--- src/rtl/ccff_stream_loader.sv ---
// Configuration-chain driver: takes host bitstream words over valid/ready and shifts
// them MSB-first onto ccff_head, with an optional read-back verify pass on ccff_tail.
module ccff_stream_loader #(
   parameter int WORD_W    = 32,
   parameter int CHAIN_LEN = 1024,
   parameter int CNT_W     = 16
) (
   input  logic              prog_clk,
   input  logic              prog_reset,
   input  logic              cfg_start,
   input  logic              cfg_verify,
   input  logic              cfg_abort,
   input  logic [WORD_W-1:0] cfg_word_data,
   input  logic              cfg_word_valid,
   output logic              cfg_word_ready,
   output logic              ccff_head,
   output logic              ccff_clk_en,
   input  logic              ccff_tail,
   output logic              cfg_busy,
   output logic              cfg_done,
   output logic              cfg_error,
   output logic [CNT_W-1:0]  cfg_bit_cnt,
   output logic [1:0]        dbg_state
);

   // Host port: a word transfers on a rising edge where cfg_word_valid and
   // cfg_word_ready are both 1; ready depends only on registered state, and the
   // host must hold data stable while valid is high and ready is low.

   typedef enum logic [1:0] {
      S_IDLE  = 2'd0,
      S_LOAD  = 2'd1,
      S_SHIFT = 2'd2,
      S_DONE  = 2'd3
   } state_t;

   localparam logic [CNT_W-1:0] CHAIN_LEN_C = CNT_W'(CHAIN_LEN);
   localparam logic [CNT_W-1:0] WORD_W_C    = CNT_W'(WORD_W);
   localparam logic [CNT_W-1:0] CNT_ONE     = CNT_W'(1);

   state_t            state_q, state_d;
   logic [WORD_W-1:0] shreg_q, shreg_d;
   logic [CNT_W-1:0]  cnt_q, cnt_d;
   logic [CNT_W-1:0]  bits_left_q, bits_left_d;
   logic              pass_q, pass_d;
   logic              verify_q, verify_d;
   logic              done_q, done_d;
   logic              error_q, error_d;

   logic [CNT_W-1:0]  remaining;
   logic [CNT_W-1:0]  cnt_inc;

   always_ff @(posedge prog_clk or posedge prog_reset) begin
      if (prog_reset) begin
         state_q <= S_IDLE;
      end else begin
         state_q <= state_d;
      end
   end

   always_ff @(posedge prog_clk or posedge prog_reset) begin
      if (prog_reset) begin
         shreg_q     <= '0;
         cnt_q       <= '0;
         bits_left_q <= '0;
         pass_q      <= 1'b0;
         verify_q    <= 1'b0;
         done_q      <= 1'b0;
         error_q     <= 1'b0;
      end else begin
         shreg_q     <= shreg_d;
         cnt_q       <= cnt_d;
         bits_left_q <= bits_left_d;
         pass_q      <= pass_d;
         verify_q    <= verify_d;
         done_q      <= done_d;
         error_q     <= error_d;
      end
   end

   always_comb begin
      state_d     = state_q;
      shreg_d     = shreg_q;
      cnt_d       = cnt_q;
      bits_left_d = bits_left_q;
      pass_d      = pass_q;
      verify_d    = verify_q;
      done_d      = done_q;
      error_d     = error_q;
      remaining   = CHAIN_LEN_C - cnt_q;
      cnt_inc     = cnt_q + CNT_ONE;

      // Abort freezes every register except the state, so done is not set and error holds.
      if (cfg_abort) begin
         state_d = S_IDLE;
      end else begin
         case (state_q)
            S_IDLE, S_DONE: begin
               if (cfg_start) begin
                  state_d  = S_LOAD;
                  cnt_d    = '0;
                  pass_d   = 1'b0;
                  done_d   = 1'b0;
                  error_d  = 1'b0;
                  verify_d = cfg_verify;
               end
            end
            S_LOAD: begin
               if (cfg_word_valid) begin
                  shreg_d     = cfg_word_data;
                  bits_left_d = (remaining < WORD_W_C) ? remaining : WORD_W_C;
                  state_d     = S_SHIFT;
               end
            end
            S_SHIFT: begin
               shreg_d     = shreg_q << 1;
               cnt_d       = cnt_inc;
               bits_left_d = bits_left_q - CNT_ONE;
               // On the verify pass the chain end must replay what the load pass sent.
               if (pass_q && (ccff_tail != shreg_q[WORD_W-1])) begin
                  error_d = 1'b1;
               end
               if (bits_left_q == CNT_ONE) begin
                  if (cnt_inc < CHAIN_LEN_C) begin
                     state_d = S_LOAD;
                  end else if (verify_q && !pass_q) begin
                     pass_d  = 1'b1;
                     cnt_d   = '0;
                     state_d = S_LOAD;
                  end else begin
                     done_d  = 1'b1;
                     state_d = S_DONE;
                  end
               end
            end
            default: state_d = S_IDLE;
         endcase
      end
   end

   // Outputs decode registered state only; nothing passes combinationally from inputs.
   assign cfg_word_ready = (state_q == S_LOAD);
   assign ccff_clk_en    = (state_q == S_SHIFT);
   assign ccff_head      = (state_q == S_SHIFT) && shreg_q[WORD_W-1];
   assign cfg_busy       = (state_q == S_LOAD) || (state_q == S_SHIFT);
   assign cfg_done       = done_q;
   assign cfg_error      = error_q;
   assign cfg_bit_cnt    = cnt_q;
   assign dbg_state      = state_q;

endmodule

--- config.mk ---
export PLATFORM = ihp-sg13g2
export DESIGN_NAME = ccff_stream_loader
export DESIGN_NICKNAME = d
export VERILOG_FILES = /design/src/rtl/ccff_stream_loader.sv
export SDC_FILE = /design/constraint.sdc
export NUM_CORES = 1
export LEC_CHECK = 0
export ABC_AREA = 0
export BUFFER_PORTS_ARGS = -buffer_cell sg13g2_buf_4
export CAP_MARGIN = 20
export CORE_MARGIN = 25
export CORE_UTILIZATION = 28
export DETAILED_ROUTE_END_ITERATION = 8
export PLACE_DENSITY = 0.51
export SLEW_MARGIN = 20
export SYNTH_ARGS = -nofsm -noshare
export SYNTH_HDL_FRONTEND = slang
export SYNTH_SLANG_ARGS = --single-unit
--- constraint.sdc ---
create_clock -name prog_clk -period 1.5 [get_ports prog_clk]
set_input_delay 0.15 -clock prog_clk [delete_from_list [all_inputs] [get_ports prog_clk]]
set_output_delay 0.15 -clock prog_clk [all_outputs]
set_load 0.05 [all_outputs]
--- ihp-sg13g2_excerpts/config.mk ---
# Some lines of ihp-sg13g2/config.mk
# A value set with ?= is a default, which the design's own settings replace.
export DONT_USE_CELLS += \
sg13g2_lgcp_1 \
sg13g2_sighold \
sg13g2_slgcp_1 \
sg13g2_dfrbp_2
export IO_PLACER_V ?= Metal2
export IO_PLACER_H ?= Metal3
export MIN_ROUTING_LAYER    ?= Metal2
export MAX_ROUTING_LAYER    ?= Metal5
--- ihp-sg13g2_excerpts/tech.lef ---
# Some lines of ihp-sg13g2/lef/sg13g2_tech.lef
LAYER Metal1
  TYPE ROUTING ;
  DIRECTION HORIZONTAL ;
  PITCH 0.42 ;
  WIDTH 0.16 ;
END Metal1
LAYER Metal2
  TYPE ROUTING ;
  DIRECTION VERTICAL ;
  PITCH 0.48 ;
  WIDTH 0.20 ;
END Metal2
LAYER Metal3
  TYPE ROUTING ;
  DIRECTION HORIZONTAL ;
  PITCH 0.42 ;
  WIDTH 0.20 ;
END Metal3
LAYER Metal4
  TYPE ROUTING ;
  DIRECTION VERTICAL ;
  PITCH 0.48 ;
  WIDTH 0.20 ;
END Metal4
LAYER Metal5
  TYPE ROUTING ;
  DIRECTION HORIZONTAL ;
  PITCH 0.42 ;
  WIDTH 0.20 ;
END Metal5
# Some lines of ihp-sg13g2/lef/sg13g2_stdcell.lef
SITE CoreSite
  CLASS CORE ;
  SIZE 0.48 BY 3.78 ;
END CoreSite
--- ihp-sg13g2_excerpts/setRC.tcl ---
# Some lines of ihp-sg13g2/setRC.tcl
# Resistance in kohm and capacitance in pF, per um of wire. Final timing uses extracted values instead.
set_layer_rc -layer Metal2 -resistance 2.53519E-03 -capacitance 1.69121E-04
set_layer_rc -layer Metal3 -resistance 1.54329E-03 -capacitance 1.82832E-04
set_layer_rc -layer Metal4 -resistance 6.31424E-04 -capacitance 1.66454E-04
set_layer_rc -layer Metal5 -resistance 6.84051E-04 -capacitance 8.57431E-05
set_wire_rc -signal -resistance 2.07259E-03 -capacitance 1.73072E-04
set_wire_rc -clock -resistance 2.48603E-03 -capacitance 1.44812E-04
--- ihp-sg13g2_excerpts/cells.lib ---
/* Excerpt of the cell library that the flow read, with its values unchanged. It holds, for a
   selection of cell families, the type with the most total area after synthesis (run 1). It also
   covers part of the worst setup path after synthesis (run 1). Delay tables are given for some arcs
   of that path, cut to the rows and columns near its slews and loads. Everything else is left out.
   */
/* ihp-sg13g2/lib/sg13g2_stdcell_typ_1p20V_25C.lib */
library (sg13g2_stdcell_typ_1p20V_25C) {
  delay_model : table_lookup;
  capacitive_load_unit (1,pf);
  leakage_power_unit : "1pW";
  time_unit : "1ns";
  voltage_unit : "1V";
  nom_temperature : 25;
  nom_voltage : 1.2;
  operating_conditions (sg13g2_stdcell_typ_1p20V_25C) {
    process : 1;
    temperature : 25;
    voltage : 1.2;
  }
  lu_table_template (TIMING_DELAY_7x7ds1) {
    variable_1 : input_net_transition;
    variable_2 : total_output_net_capacitance;
  }
  cell (sg13g2_buf_2) {
    area : 9.072;
    pin (X) {
      direction : "output";
      function : "A";
      timing () {
        related_pin : "A";
        timing_sense : positive_unate;
        timing_type : combinational;
        cell_rise (TIMING_DELAY_7x7ds1) {
          index_1 ("0.0966, 0.174, 0.3294, 0.6408");
          index_2 ("0.001, 0.0468");
          values ( \
            "0.0935084, 0.164723", \
            "0.117733, 0.190429", \
            "0.152792, 0.229717", \
            "0.200937, 0.287749" \
          );
        }
      }
    }
    pin (A) {
      direction : "input";
      capacitance : 0.00261926;
      rise_capacitance : 0.002663;
      fall_capacitance : 0.00257552;
    }
  }
  cell (sg13g2_dfrbpq_1) {
    area : 48.9888;
    cell_leakage_power : 510.516;
    pin (Q) {
      direction : "output";
      function : "IQ";
      timing () {
        related_pin : "CLK";
        timing_sense : non_unate;
        timing_type : rising_edge;
        cell_rise (TIMING_DELAY_7x7ds1) {
          index_1 ("0.0186, 0.0966, 0.174");
          index_2 ("0.039, 0.0648");
          values ( \
            "0.264872, 0.336742", \
            "0.303134, 0.374646", \
            "0.328671, 0.400172" \
          );
        }
      }
    }
    pin (CLK) {
      direction : "input";
      capacitance : 0.00276968;
      rise_capacitance : 0.00296935;
      fall_capacitance : 0.00253673;
    }
    pin (D) {
      direction : "input";
      capacitance : 0.00141962;
      rise_capacitance : 0.00140953;
      fall_capacitance : 0.00142972;
    }
    pin (RESET_B) {
      direction : "input";
      capacitance : 0.00508666;
      rise_capacitance : 0.00509659;
      fall_capacitance : 0.00507838;
    }
    ff (IQ,IQN) {
      clear : "RESET_B'";
      clocked_on : "CLK";
      next_state : "D";
    }
  }
  cell (sg13g2_mux2_1) {
    area : 18.144;
    cell_leakage_power : 246.339;
    pin (X) {
      direction : "output";
      function : "(!S*A0)+(S*A1)";
    }
    pin (A0) {
      direction : "input";
      capacitance : 0.00278055;
      rise_capacitance : 0.00282301;
      fall_capacitance : 0.00273808;
    }
    pin (A1) {
      direction : "input";
      capacitance : 0.00288461;
      rise_capacitance : 0.0029269;
      fall_capacitance : 0.00284232;
    }
    pin (S) {
      direction : "input";
      capacitance : 0.00505031;
      rise_capacitance : 0.00509659;
      fall_capacitance : 0.00500403;
    }
  }
  cell (sg13g2_nand4_1) {
    area : 10.8864;
    cell_leakage_power : 91.5718;
    pin (Y) {
      direction : "output";
      function : "!(A*B*C*D)";
    }
    pin (A) {
      direction : "input";
      capacitance : 0.00287103;
      rise_capacitance : 0.00290247;
      fall_capacitance : 0.00283958;
    }
    pin (B) {
      direction : "input";
      capacitance : 0.00301034;
      rise_capacitance : 0.00310698;
      fall_capacitance : 0.00291369;
    }
    pin (C) {
      direction : "input";
      capacitance : 0.00302907;
      rise_capacitance : 0.00313842;
      fall_capacitance : 0.00291972;
    }
    pin (D) {
      direction : "input";
      capacitance : 0.00299934;
      rise_capacitance : 0.00312127;
      fall_capacitance : 0.00287742;
    }
  }
  cell (sg13g2_nor2b_1) {
    area : 9.072;
    pin (Y) {
      direction : "output";
      function : "!(A+!B_N)";
      timing () {
        related_pin : "B_N";
        timing_sense : positive_unate;
        timing_type : combinational;
        cell_rise (TIMING_DELAY_7x7ds1) {
          index_1 ("0.0186, 0.0966");
          index_2 ("0.0234, 0.039, 0.0648");
          values ( \
            "0.203199, 0.292994, 0.441362", \
            "0.236985, 0.327056, 0.475574" \
          );
        }
      }
    }
    pin (A) {
      direction : "input";
      capacitance : 0.00292348;
      rise_capacitance : 0.00299738;
      fall_capacitance : 0.00284958;
    }
    pin (B_N) {
      direction : "input";
      capacitance : 0.00226593;
      rise_capacitance : 0.00229613;
      fall_capacitance : 0.00223574;
    }
  }
  cell (sg13g2_nor4_1) {
    area : 10.8864;
    pin (Y) {
      direction : "output";
      function : "!(A+B+C+D)";
      timing () {
        related_pin : "A";
        timing_sense : negative_unate;
        timing_type : combinational;
        cell_rise (TIMING_DELAY_7x7ds1) {
          index_1 ("0.0186, 0.0966");
          index_2 ("0.001, 0.0234, 0.039");
          values ( \
            "0.11587, 0.382602, 0.56597", \
            "0.141161, 0.408673, 0.592505" \
          );
        }
      }
    }
    pin (A) {
      direction : "input";
      capacitance : 0.00298675;
      rise_capacitance : 0.0029524;
      fall_capacitance : 0.00302109;
    }
    pin (B) {
      direction : "input";
      capacitance : 0.003003;
      rise_capacitance : 0.00299387;
      fall_capacitance : 0.00301212;
    }
    pin (C) {
      direction : "input";
      capacitance : 0.00297233;
      rise_capacitance : 0.00298617;
      fall_capacitance : 0.00295848;
    }
    pin (D) {
      direction : "input";
      capacitance : 0.00283259;
      rise_capacitance : 0.00292446;
      fall_capacitance : 0.00274073;
    }
  }
  cell (sg13g2_or2_1) {
    area : 9.072;
    pin (X) {
      direction : "output";
      function : "(A+B)";
      timing () {
        related_pin : "B";
        timing_sense : positive_unate;
        timing_type : combinational;
        cell_rise (TIMING_DELAY_7x7ds1) {
          index_1 ("0.3294, 0.6408, 1.263");
          index_2 ("0.039, 0.0648, 0.108");
          values ( \
            "0.251153, 0.322367, 0.44155", \
            "0.299015, 0.369789, 0.488455", \
            "0.363674, 0.434384, 0.553135" \
          );
        }
      }
    }
    pin (A) {
      direction : "input";
      capacitance : 0.00246875;
      rise_capacitance : 0.0024593;
      fall_capacitance : 0.00247819;
    }
    pin (B) {
      direction : "input";
      capacitance : 0.00229712;
      rise_capacitance : 0.00234896;
      fall_capacitance : 0.00224527;
    }
  }
}
======== Yosys cells after proc, flatten, opt, wreduce, memory -nomap -nowiden ========
Index checks and enable logic that the tools add are counted.
storage, ports and cells
  register bits ........................... 70
  input bits .............................. 39
  output and inout port bits .............. 24
  logic and storage cells ................. 73
operators by class
  $add $sub $neg .......................... 3
  magnitude comparators ................... 2
  eq/ne operators ......................... 15
  muxes and demuxes ....................... 28
  bitwise operators ....................... 1
  reduce and logical (&&, ||, !) cells .... 16
operator list
  cell                      number
  $mux W16                  6
  $pmux W16 S2              2
  $pmux W32 S2              1
  $mux W32                  1
  $add A16 B1 Y16 const B   1
  $eq A16 B1 Y1 const B     1
  $lt A16 B11 Y1 const B    1
  $lt A16 B6 Y1 const B     1
  $sub A11 B16 Y16 const A  1
  $sub A16 B1 Y16 const B   1
  $mux W2                   6
  $reduce_and A3 Y1         4
  $reduce_and A6 Y1         2
  $mux W1                   8
  $ne A2 B2 Y1 const B      4
  $ne A2 B1 Y1 const B      3
  $ne A3 B3 Y1 const B      2
  $pmux W1 S2               3
  $pmux W2 S3               1
  $eq A2 B2 Y1 const B      2
  $reduce_and A4 Y1         1
  $reduce_bool A2 Y1        2
  $logic_and A1 B1 Y1       3
  $ne A3 B2 Y1 const B      1
  other kinds (7)           7

======== Longest topological paths before layout ========
Gate-level depths: netlist (run 1).
  depth in word-level cells ............... 7
  depth in mapped cells ................... 8
  depth with buffers taken out ............ 6

======== Worst setup path before layout (run 1) ========
OpenSTA, ideal clock, no wires.
  path type ............................... reg-to-reg
  start ................................... register state_q[0], in the netlist dbg_state[0]
  end ..................................... register cnt_q[5], in the netlist cfg_bit_cnt[5]
  setup time .............................. 0.138 ns
  data arrival time ....................... 1.514 ns
  required time ........................... 1.362 ns
  slack ................................... -0.153 ns
  stages on the path, launching flop included .. 7
  path buffers ............................ 2
  path through ............................ dfrbpq_1 -> buf_2 -> nor2b_1 -> or2_1 -> nor3_1 -> buf_2 -> nor4_1
between the ends
  cells in the longest elaborated chain, start to end .. 4
  elaborated cells on any way between the ends .. 8
  classes of those cells .................. eq/ne (3); mux (1); reduce/logical (4)
ends and longest elaborated chain
  what                                                                 line  text
  from (decl)                                                          41    state_t state_q, state_d;
  from (signal assigned)                                               57    state_q <= state_d;
  $eq A2 B2 Y1 / $logic_not A2 Y1 (equally long branches)              97    case (state_q)
  $reduce_or A2 Y1                                                     97
  $ne A2 B2 Y1 (no line) / $reduce_bool A2 Y1 (equally long branches)  n/a
  $reduce_and A3 Y1 (no line)                                          n/a
  to (signal assigned)                                                 72    cnt_q <= cnt_d;
  to (decl)                                                            43    logic [CNT_W-1:0] cnt_q, cnt_d;
Parallel ways exist; a longest one is shown, timed or not.
A chain may end at the register's enable or synchronous reset.

======== Final worst setup path (run 1) ========
  start ................................... register cnt_q[7], in the netlist cfg_bit_cnt[7]
  end ..................................... register cnt_q[6], in the netlist cfg_bit_cnt[6]
between the ends
  cells in the longest elaborated chain, start to end .. 5
ends and longest elaborated chain
  what             line  text
  $add A16 B1 Y16  91    cnt_inc = cnt_q + CNT_ONE;
  $lt A16 B11 Y1   124   if (cnt_inc < CHAIN_LEN_C) begin
  $mux W16         124
  $mux W16         123   if (bits_left_q == CNT_ONE) begin
  $pmux W16 S2     97
No other way between the ends.

======== The excerpt's cells in the synthesized netlist (run 1) ========
instances and area
  cell type                      number  total area (sq um)
  dfrbpq_1                       70      3429.2
  mux2_1                         63      1143.1
  nand4_1                        19      206.8
  buf_2                          15      136.1
  nor4_1                         7       76.2
  nor2b_1                        5       45.4
  or2_1                          4       36.3
  types not in the excerpt (26)  199     1964.8
  all cells                      382     7037.9

======== Worst setup path after synthesis (run 1), arc by arc ========
OpenSTA, ideal clock, no wires.
start of the path
  path type ............................... reg-to-reg
  launch clock arrival .................... 0.0000 ns
arcs
  cell type  timing arc  edges       input slew (ns)  fanout  load capacitance (pF)  cell delay (ns)  output arrival (ns)
  dfrbpq_1   CLK->Q      rise->rise  0.0000           2       0.0527                 0.2938           0.2938
  buf_2      A->X        rise->rise  0.2204           7       0.0201                 0.1590           0.4529
  nor2b_1    B_N->Y      rise->rise  0.0588           2       0.0524                 0.3873           0.8402
  or2_1      B->X        rise->rise  0.4404           2       0.0530                 0.3067           1.1469
  nor3_1     C->Y        rise->fall  0.2234           3       0.0098                 0.1060           1.2530
  buf_2      A->X        fall->fall  0.0762           10      0.0300                 0.1274           1.3804
  nor4_1     A->Y        fall->rise  0.0587           1       0.0014                 0.1338           1.5141
end of the path
  data arrival time ....................... 1.5141 ns
  required time ........................... 1.3615 ns
  slack ................................... -0.1526 ns

==> results of run 1 <==
## state kept, by name, indices dropped and copies added, names as in the netlist
register	flops
bits_left_q	16
cfg_bit_cnt	16
cfg_done	1
cfg_error	1
dbg_state	2
pass_q	1
shreg_q	32
verify_q	1
## logic make-up after synthesis
| family | count (synthesis) |
|---|---|
| buffers and inverters | 46 |
| multiplexers | 64 |
| AO/OA/AOI/OAI | 38 |
| flip-flops | 70 |
| XOR/XNOR | 19 |
| AND/OR/NAND/NOR | 145 |
## layout make-up
class,instances,area (um2)
inverter,16,90.7
timing repair buffer,122,1420
fill,1526,15500
clock inverter,10,54.4
clock buffer,17,749
multi-input combinational,266,3230
sequential,70,3440
## how the worst max path moves through the flow
stage | depth (start not counted) | from | to | slack [ps]
floorplan | 6 | cfg_bit_cnt[7] | cfg_bit_cnt[5] | -10
global placement | 6 | cfg_bit_cnt[4] | cfg_bit_cnt[5] | 120
detailed placement | 6 | cfg_bit_cnt[4] | cfg_bit_cnt[5] | 80
CTS | 6 | dbg_state[1] | ccff_head | 10
global route | 6 | cfg_bit_cnt[4] | cfg_bit_cnt[6] | 30
finish | 6 | cfg_bit_cnt[7] | cfg_bit_cnt[6] | 130
## per-stage QoR
step | setup TNS (ps) | worst slack (ps) | cell area [um2] | hold slack, ps
2_1_floorplan | -14.6 | -14.6 | 7050 | 249
3_3_place_gp | 0 | 115 | 8160 | 288
3_5_place_dp | 0 | 81.7 | 8160 | 290
4_1_cts | 0 | 12.2 | 8960 | 40.8
5_1_grt | 0 | 33.5 | 8980 | 37.2
6_report | 0 | 132 | 8980 | 44.2
## cell usage in the layout (no fill, tap or decap), types with 7 or more instances in the layout
cell / n
a21o_1: 7
a21oi_1: 10
buf_1: 44
buf_16: 16
buf_2: 12
buf_4: 62
dfrbpq_1: 66
inv_1: 24
mux2_1: 63
nand2_1: 20
nand3_1: 15
nand4_1: 19
nor2_1: 28
nor3_1: 16
o21ai_1: 17
xor2_1: 13
## cell usage after synthesis (all sizes together) (5+ instances only)
master  instances
a21o            7
a21oi          10
and2            6
buf            30
dfrbpq         70
inv            16
mux2           64
nand2          21
nand3          15
nand3b          5
nand4          19
nor2           28
nor2b           6
nor3           17
nor4           10
o21ai          17
xnor2           6
xor2           13
## power by group through the flow
stage          registers, W  logic (W)  clock network (W)
2_1_floorplan       0.00375    0.00120                  0
3_3_place_gp        0.00376    0.00166                  0
3_5_place_dp        0.00377    0.00168                  0
4_1_cts             0.00375    0.00169            0.00233
5_1_grt             0.00382    0.00186            0.00241
6_report            0.00375    0.00168            0.00228
## tightest hold or removal path, cell delays in order
cell and delay (ps):
buf_4 60, nand3_1 40, o21ai_1 50
## what timing repair did
action | in CTS | in global routing
setup buffers | 0 | 0
endpoints found under the setup margin | 0 | 12
gates resized for setup | 0 | 4
## per-layer routing
metal	wire, um	GRT usage (%)	vias to the layer above
Metal1	-	-	1633
Metal2	7180	10.7	1389
Metal3	7150	8.24	23
Metal4	81	0	0
Metal5	0	0	-
==> results_dict.tcl, run 1 <==
set metrics [dict create \
    run_status "complete, but fails checks" \
    violations "fanout limit" \
    antenna_found_initial 0 \
    holdCritPathClass "in2reg" \
    whs_endpoint "shreg_q[0]" \
    min_period_ps 1370 \
    grt_pass1_vias 3407 \
    final-hold-violation-count 0 \
    hold_depth 3 \
    rsz0062_at_grt "no" \
    synth_cell_types 33 \
    synth.largest_area_cell "dfrbpq_1" \
    yosys.area.top_type_share_pct 48.7 \
    drive_gt1_share_pct 22.2 \
    r2r_setup_slack_ps 130 \
    htreeDepth 4 \
    tapCellCount 0 \
    routabilityCongestion 0.490 \
    worstPathArrival_ps 1540 \
    die-area_um2 43500 \
    synth_comb_area_leader "simple AND/OR/NAND/NOR gates" \
    dieHeight_um 209 \
    io_pins 63 \
    grt_usage_pct 4.68 \
    core.rowCount 41 \
    area_delta_synth_final_pct 27.6 \
    syn-cell-area_um2 7040 \
    pwr-share-comb_pct 21.8 \
    worst_slew_pin_slew_ps 239 \
    routedWlPerCell_um 28.7 \
    drtIter0Drc 67 \
    clockPowerShare_pct 29.6 \
    clk_pin_slew_ps 30 \
    p_int_w 0.00594 \
    core_area_um2 24500 \
    crit_top_cell "nor4_2" \
    synthCells 382 \
    switching_power_w 0.00178 \
    maxCapViolCount 0 \
    routed_wl_um 14400 \
    min-delay-start "cfg_word_data[0]" \
    cp_max_fo 8 \
    synth_mux_area_share_pct 16.5 \
    cts_max_path_buffers 2 \
    synth_xor_area_share_pct 3.92 \
    cts_made_buffers 17 \
    num_antenna_cells 0 \
    via_per_inst 6.08 \
    worstPathRequired_ps 1680 \
    grt_start_max_net_pins 17 \
    p_leak_nw 1040 \
    fin_crit_sh_pct 91.2 \
    avgSynthCellArea_um2 18.4 \
    vias 3045 \
    clkSinkCount 70 \
    root_buffer "buf_8" \
    pwr-share-seq_pct 48.6 \
    stdcell_count 501 \
    fin_util_pct 36.7 \
    rr_startpoint "cfg_bit_cnt[7]" \
    cp-start-kind "flop" \
    hpwl_um 11300 \
    finalSetupViolations 0 \
    p_per_area_nw_per_um2 859 \
    cts_tree "built" \
    maxSlewHeadroom_pct 90.5 \
    nets 532 \
    yosysSeqAreaShare_pct 48.7 \
    cp_cell_sequence "nand4_1, nor4_2, mux2_2, nor4_2, buf_2, nor3_1" \
    crit_family "simple AND/OR/NAND/NOR gates" \
    yosysWarnings 1 \
    grt.overflow.total 0 \
    crit_slowest_cell "mux2_2" \
    clock-skew-final_ps 5.47 \
    worst-r2r-cell-count 6 \
    total_power_w 0.00771 \
    synthSimpleGateAreaFrac_pct 19.8 \
    io_buffers 62 \
    start_util_pct 28.8 \
    slew_violations 0 \
    worst-setup-path-type "reg2reg" \
    critPathCaptureType "flop" \
    r2r_end "cfg_bit_cnt[6]" \
    swShare_pct 23.0 \
    drc 0 \
    synthFlopType "dfrbpq_1" \
    postCtsHoldBufs 0 \
    insertion_delay_ps 300 \
    ant_nets 0 \
    yosys-top-cells-area "dfrbpq_1 49%, mux2_1 16%, nand4_1 2.9%, nor2_1 2.9%, xor2_1 2.7%" \
    ir_drop_v 0.00564 \
    syn-num-nets 421 \
    cp_num_buf_inv 1 \
    grt_pass1_wl_um 22800 \
    synth_compound_gate_area_share_pct 5.36 \
    dp_cells 474 \
    max_stage_delay_ps 240 \
    chipWidth_um 209 \
    fanout_violations 1 \
    drtPass1Iterations 6 \
    synth_seq_cells 70 \
    fmax_mhz 731 \
]
(Power assumes the default switching activity.)
==> run 2, diff against run 1 <==
--- a/config.mk
+++ b/config.mk
@@ -11,7 +11,9 @@
 export CORE_MARGIN = 25
 export CORE_UTILIZATION = 28
 export DETAILED_ROUTE_END_ITERATION = 8
-export PLACE_DENSITY = 0.51
+export GPL_ROUTABILITY_DRIVEN = 0
+export PLACE_DENSITY = 0.5
+export REMOVE_ABC_BUFFERS = 1
 export SLEW_MARGIN = 20
 export SYNTH_ARGS = -nofsm -noshare
 export SYNTH_HDL_FRONTEND = slang
==> run 2 against run 1 <==
- the run still ends with fanout limit unresolved
- power decreased by 0.68%
- clock skew decreased by 0.78 ps
- clock power barely moved
- count of clock-buffer cells in the layout unchanged
- utilization shrank 0.096 points
- combinational power about the same
- cell count grew 1.6%
- critical path depth down 1
- global-route usage about the same
==> results_dict.tcl, run 2 (synthesized netlist as in run 1, its figures left out) <==
set metrics [dict create \
    cp_num_buf_inv 3 \
    routedWlPerCell_um 28.7 \
    maxCapViolCount 0 \
    fin_crit_sh_pct 91.3 \
    htreeDepth 4 \
    dieHeight_um 209 \
    postCtsHoldBufs 0 \
    grt_pass1_vias 3373 \
    worst-setup-path-type "reg2out" \
    worstPathArrival_ps 1220 \
    clock-skew-final_ps 4.69 \
    antenna_found_initial 0 \
    io_buffers 62 \
    area_delta_synth_final_pct 27.2 \
    critPathCaptureType "output pin" \
    min_period_ps 1370 \
    final-hold-violation-count 0 \
    worst_slack_ps 131 \
    drtIter0Drc 117 \
    drtPass1Iterations 4 \
    routed_wl_um 14600 \
    grt_pass1_wl_um 22700 \
    insertion_delay_ps 290 \
    cts_max_path_buffers 2 \
    core_area_um2 24500 \
    num_antenna_cells 0 \
    core.rowCount 41 \
    start_util_pct 28.8 \
    vias 3097 \
    cp-start-kind "flop" \
    die-area_um2 43500 \
    chipWidth_um 209 \
    grt.overflow.total 0 \
    holdCritPathClass "in2reg" \
    ant_nets 0 \
    hpwl_um 11500 \
    maxSlewHeadroom_pct 89.5 \
    cp_max_fo 8 \
    fanout_violations 1 \
    fillerInstances 1546 \
    grt_usage_pct 4.69 \
    fin_util_pct 36.6 \
    violations "fanout limit" \
    drive_gt1_share_pct 18.7 \
    final_cell_mix "70 x dfrbpq_1, 65 x buf_4, 63 x mux2_1" \
    largest_reg_flops 32 \
    cts_made_buffers 17 \
    dpl_worst_slack_ps 21.4 \
    clk_pin_slew_ps 30 \
    slew_violations 0 \
    finalSetupViolations 0 \
    rsz0062_at_grt "no" \
    via_per_inst 6.08 \
    p_per_area_nw_per_um2 856 \
    final_common_cell "dfrbpq_1" \
    worstPathRequired_ps 1350 \
    max_stage_delay_ps 250 \
    tapCellCount 0 \
    nets 540 \
    cts_tree "built" \
    fmax_mhz 730 \
    final.setup.tns_ps 0 \
    drc 0 \
    stdcell_count 509 \
    ir_drop_v 0.0234 \
    root_buffer "buf_8" \
    crit_slowest_cell "dfrbpq_1" \
    regMostFlops "shreg_q" \
    clkSinkCount 70 \
    grt_start_max_net_pins 17 \
    p_leak_nw 1030 \
    cp_cell_sequence "nand2b_1, inv_1, buf_1, and2_1, buf_4" \
    crit_family "buffers and inverters" \
    io_pins 63 \
    worst_slew_pin_slew_ps 264 \
    dp_cells 479 \
    cts_resized 0 \
    run_status "complete, but fails checks" \
]
## run 2: cell count changes in the layout (fill, tap and decap cells not counted)
cell	before	now
buf_1	44	59
buf_2	12	6
buf_4	62	65
buf_8	5	1
dfrbpq_1	66	70
dfrbpq_2	4	0
inv_1	24	26
inv_2	2	0
nor2b_1	4	5
nor2b_2	2	1
nor4_1	6	7
nor4_2	4	3
or2_1	3	4
or2_2	1	0
## run 2: worst paths after layout
kind                             endpoint  cells after the start              from  slack [ps]
hold / removal                 shreg_q[0]                      3  cfg_word_data[0]          20
setup / recovery                ccff_head                      5      dbg_state[1]         130
max in group asynchronous  cfg_bit_cnt[3]                      4        prog_reset         840
setup reg to reg               shreg_q[1]                      7      dbg_state[0]         150
min in group asynchronous      shreg_q[8]                      2        prog_reset         230
hold reg to reg                 cfg_error                      2         cfg_error         290
## run 2: area by class of cell
| type | count | area, um2 | area share, % |
|---|---|---|---|
| sequential | 70 | 3430 | 38.3 |
| multi-input combinational | 266 | 3210 | 35.8 |
| timing repair buffer | 130 | 1430 | 15.9 |
| clock buffer | 17 | 749 | 8.37 |
| inverter | 16 | 87.1 | 0.972 |
| clock inverter | 10 | 54.4 | 0.608 |
## run 2: worst register-to-register path, stage delays in order, from the launching register on
cell,delay (ps)
dfrbpq_1,260
nand2b_1,150
buf_1,230
buf_1,250
buf_1,140
nand2_1,60
o21ai_1,40
mux2_1,100
## run 2: per-layer routing
layer | global-route usage [%] | vias to the layer above | wire length (um)
Metal2 | 11.4 | 1435 | 7870
Metal3 | 7.75 | 12 | 6670
Metal4 | 0 | 0 | 52
Metal5 | 0 | - | 0
Metal1 | - | 1650 | -
## run 2: timing repair
action                     CTS  global route
setup endpoints to repair    1             9
setup buffers                0             3
pin swaps                    1             1
## run 2: power breakdown
| group | switching [W] | internal [W] |
|---|---|---|
| clock | 0.000655 | 0.00161 |
| combinational | 0.000814 | 0.000842 |
| sequential | 0.000296 | 0.00344 |
## run 2: per-stage QoR
| step | total power [W] | cell area (um2) | hold slack, ps |
|---|---|---|---|
| after global routing | 0.00803 | 8960 | 0.572 |
| after floorplan | 0.00480 | 6730 | 209 |
| final | 0.00766 | 8960 | 21.0 |
| after global placement | 0.00540 | 8120 | 283 |
| after detailed placement | 0.00542 | 8120 | 287 |
| after CTS | 0.00773 | 8920 | 10.2 |
==> run 3, diff against run 2 <==
--- a/config.mk
+++ b/config.mk
@@ -8,11 +8,11 @@
 export ABC_AREA = 0
 export BUFFER_PORTS_ARGS = -buffer_cell sg13g2_buf_4
 export CAP_MARGIN = 20
-export CORE_MARGIN = 25
-export CORE_UTILIZATION = 28
+export CORE_MARGIN = 22
+export CORE_UTILIZATION = 45
 export DETAILED_ROUTE_END_ITERATION = 8
 export GPL_ROUTABILITY_DRIVEN = 0
-export PLACE_DENSITY = 0.5
+export PLACE_DENSITY = 0.69
 export REMOVE_ABC_BUFFERS = 1
 export SLEW_MARGIN = 20
 export SYNTH_ARGS = -nofsm -noshare
==> constraint.sdc (replaced) <==
create_clock -name prog_clk -period 1.65 [get_ports prog_clk]
set_input_delay 0.165 -clock prog_clk [delete_from_list [all_inputs] [get_ports prog_clk]]
set_output_delay 0.165 -clock prog_clk [all_outputs]
set_load 0.05 [all_outputs]
==> run 3 against run 2 <==
- sequential share of layout area grew 2.2 points
- global-route usage grew 1.8 points
- largest power group unchanged
- worst setup slack gained 57 ps
- sequential power shrank 9.1%
- utilization grew 19 points
- highest routed layer unchanged
- clock skew grew 3.5 ps
- the flow still finishes with violations (fanout limit)
- flip-flop and latch count is the same
- via count shrank 0.90%
- hold slack gained 8.6 ps
- non-clock buffer count shrank 19
==> results_dict.tcl, run 3 (synthesized netlist as in run 1, its figures left out) <==
set metrics [dict create \
    cts_made_buffers 17 \
    grt_pass1_vias 3298 \
    fin_crit_sh_pct 88.6 \
    num_antenna_cells 0 \
    core.rowCount 32 \
    crit_family "simple AND/OR/NAND/NOR gates" \
    run_status "complete, but fails checks" \
    vias 3069 \
    p_int_w 0.00463 \
    cts_tree "built" \
    grt_pass1_wl_um 21200 \
    die-area_um2 28600 \
    largest_reg_flops 32 \
    worst_slew_pin_slew_ps 441 \
    htreeDepth 4 \
    grt.overflow.total 0 \
    hpwl_um 10100 \
    nets 521 \
    crit_top_cell "nor4_2" \
    crit_slowest_cell "dfrbpq_1" \
    regMostFlops "shreg_q" \
    area_delta_synth_final_pct 20.2 \
    via_per_inst 6.26 \
    fin_util_pct 56.1 \
    pwr-share-comb_pct 24.2 \
    worstPathRequired_ps 1850 \
    cp_max_fo 8 \
    fmax_mhz 684 \
    clk_pin_slew_ps 40 \
    finalSetupViolations 0 \
    cp-start-kind "flop" \
    final-hold-violation-count 0 \
    min_period_ps 1460 \
    grt_usage_pct 6.46 \
    final_cell_mix "70 x dfrbpq_1, 64 x buf_4, 63 x mux2_1" \
    root_buffer "buf_4" \
    fillerInstances 786 \
    core_area_um2 15100 \
    routed_wl_um 13200 \
    violations "fanout limit" \
    chipWidth_um 169 \
    clkSinkCount 70 \
    pwr-share-seq_pct 55.6 \
    clockPowerShare_pct 20.1 \
    critPathCaptureType "flop" \
    cp_num_buf_inv 1 \
    r2r_setup_slack_ps 190 \
    drtIter0Drc 155 \
    swShare_pct 24.3 \
    p_per_area_nw_per_um2 722 \
    io_buffers 62 \
    maxCapViolCount 0 \
    holdCritPathClass "in2reg" \
    slew_violations 0 \
    holdWs_ps 29.6 \
    cp_cell_sequence "nand4_1, nor4_2, mux2_2, nor4_2, buf_1, nor4_1" \
    max_stage_delay_ps 260 \
    drc 0 \
    io_pins 63 \
    drive_gt1_share_pct 18.4 \
    routedWlPerCell_um 26.9 \
    tapCellCount 0 \
    worstPathArrival_ps 1660 \
    antenna_found_initial 0 \
    start_util_pct 46.6 \
    cts_max_path_buffers 2 \
    insertion_delay_ps 340 \
    switching_power_w 0.00148 \
    dieHeight_um 169 \
    final_common_cell "dfrbpq_1" \
    grt_start_max_net_pins 17 \
    p_leak_nw 477 \
    fanout_violations 1 \
    ir_drop_v 0.00836 \
    clock-skew-final_ps 8.19 \
    cts_setup_buffers 0 \
    rsz0062_at_grt "no" \
    worst-setup-path-type "reg2reg" \
    ant_nets 0 \
    drtPass1Iterations 4 \
    maxSlewHeadroom_pct 82.4 \
]
run 3: final timing paths:
check                                    start             end  cells past startpoint
worst max-delay path            cfg_bit_cnt[5]  cfg_bit_cnt[5]                      6
worst min-delay path                cfg_verify        verify_q                      2
worst max register to register  cfg_bit_cnt[5]  cfg_bit_cnt[5]                      6
worst min register to register       cfg_error       cfg_error                      2
max in group asynchronous           prog_reset  cfg_bit_cnt[9]                      4
min in group asynchronous           prog_reset     shreg_q[25]                      2
run 3: area by class of cell:
cell class	instances	area, um2	area share, %
Clock buffer	17	392	4.63
Clock inverter	10	54.4	0.643
Inverter	16	87.1	1.03
Multi-Input combinational cell	266	3220	38.0
Sequential cell	70	3430	40.5
Timing Repair Buffer	111	1280	15.2
run 3: per-layer routing:
layer,routed length [um],track usage [%],part of all wire (%)
Metal3,6350,10.9,48
Metal4,197,0,1.5
Metal2,6650,15.4,50
Metal5,0,0,0
run 3: timing repair:
item,in CTS,in global routing
endpoints found under the hold margin,2,0
gates resized for setup,0,1
endpoints found under the setup margin,0,1
hold buffers,2,0
run 3: worst register-to-register path, stage by stage (launching register included):
cell and delay [ps]:
dfrbpq_1 260, nand4_1 240, nor4_2 160, mux2_2 240, nor4_2 130, buf_1 200
nor4_1 90
run 3: through the flow:
step                      setup slack (ps)  setup TNS [ps]  power, W  area (um2)  cells
after floorplan                      -1980          -88600   0.00436        6730    352
after global placement                 247               0   0.00485        7980    461
after detailed placement               211               0   0.00489        7980    461
after CTS                              101               0   0.00615        8460    490
after global routing                  67.6               0   0.00640        8460    490
final                                  188               0   0.00611        8460    490
run 3: power by group through the flow:
stage / Combinational, W / Sequential [W] / Clock, W
2_1_floorplan: 0.000952 / 0.00341 / 0
3_3_place_gp: 0.00145 / 0.00341 / 0
3_5_place_dp: 0.00146 / 0.00343 / 0
4_1_cts: 0.00149 / 0.00340 / 0.00126
5_1_grt: 0.00163 / 0.00345 / 0.00133
6_report: 0.00148 / 0.00340 / 0.00123
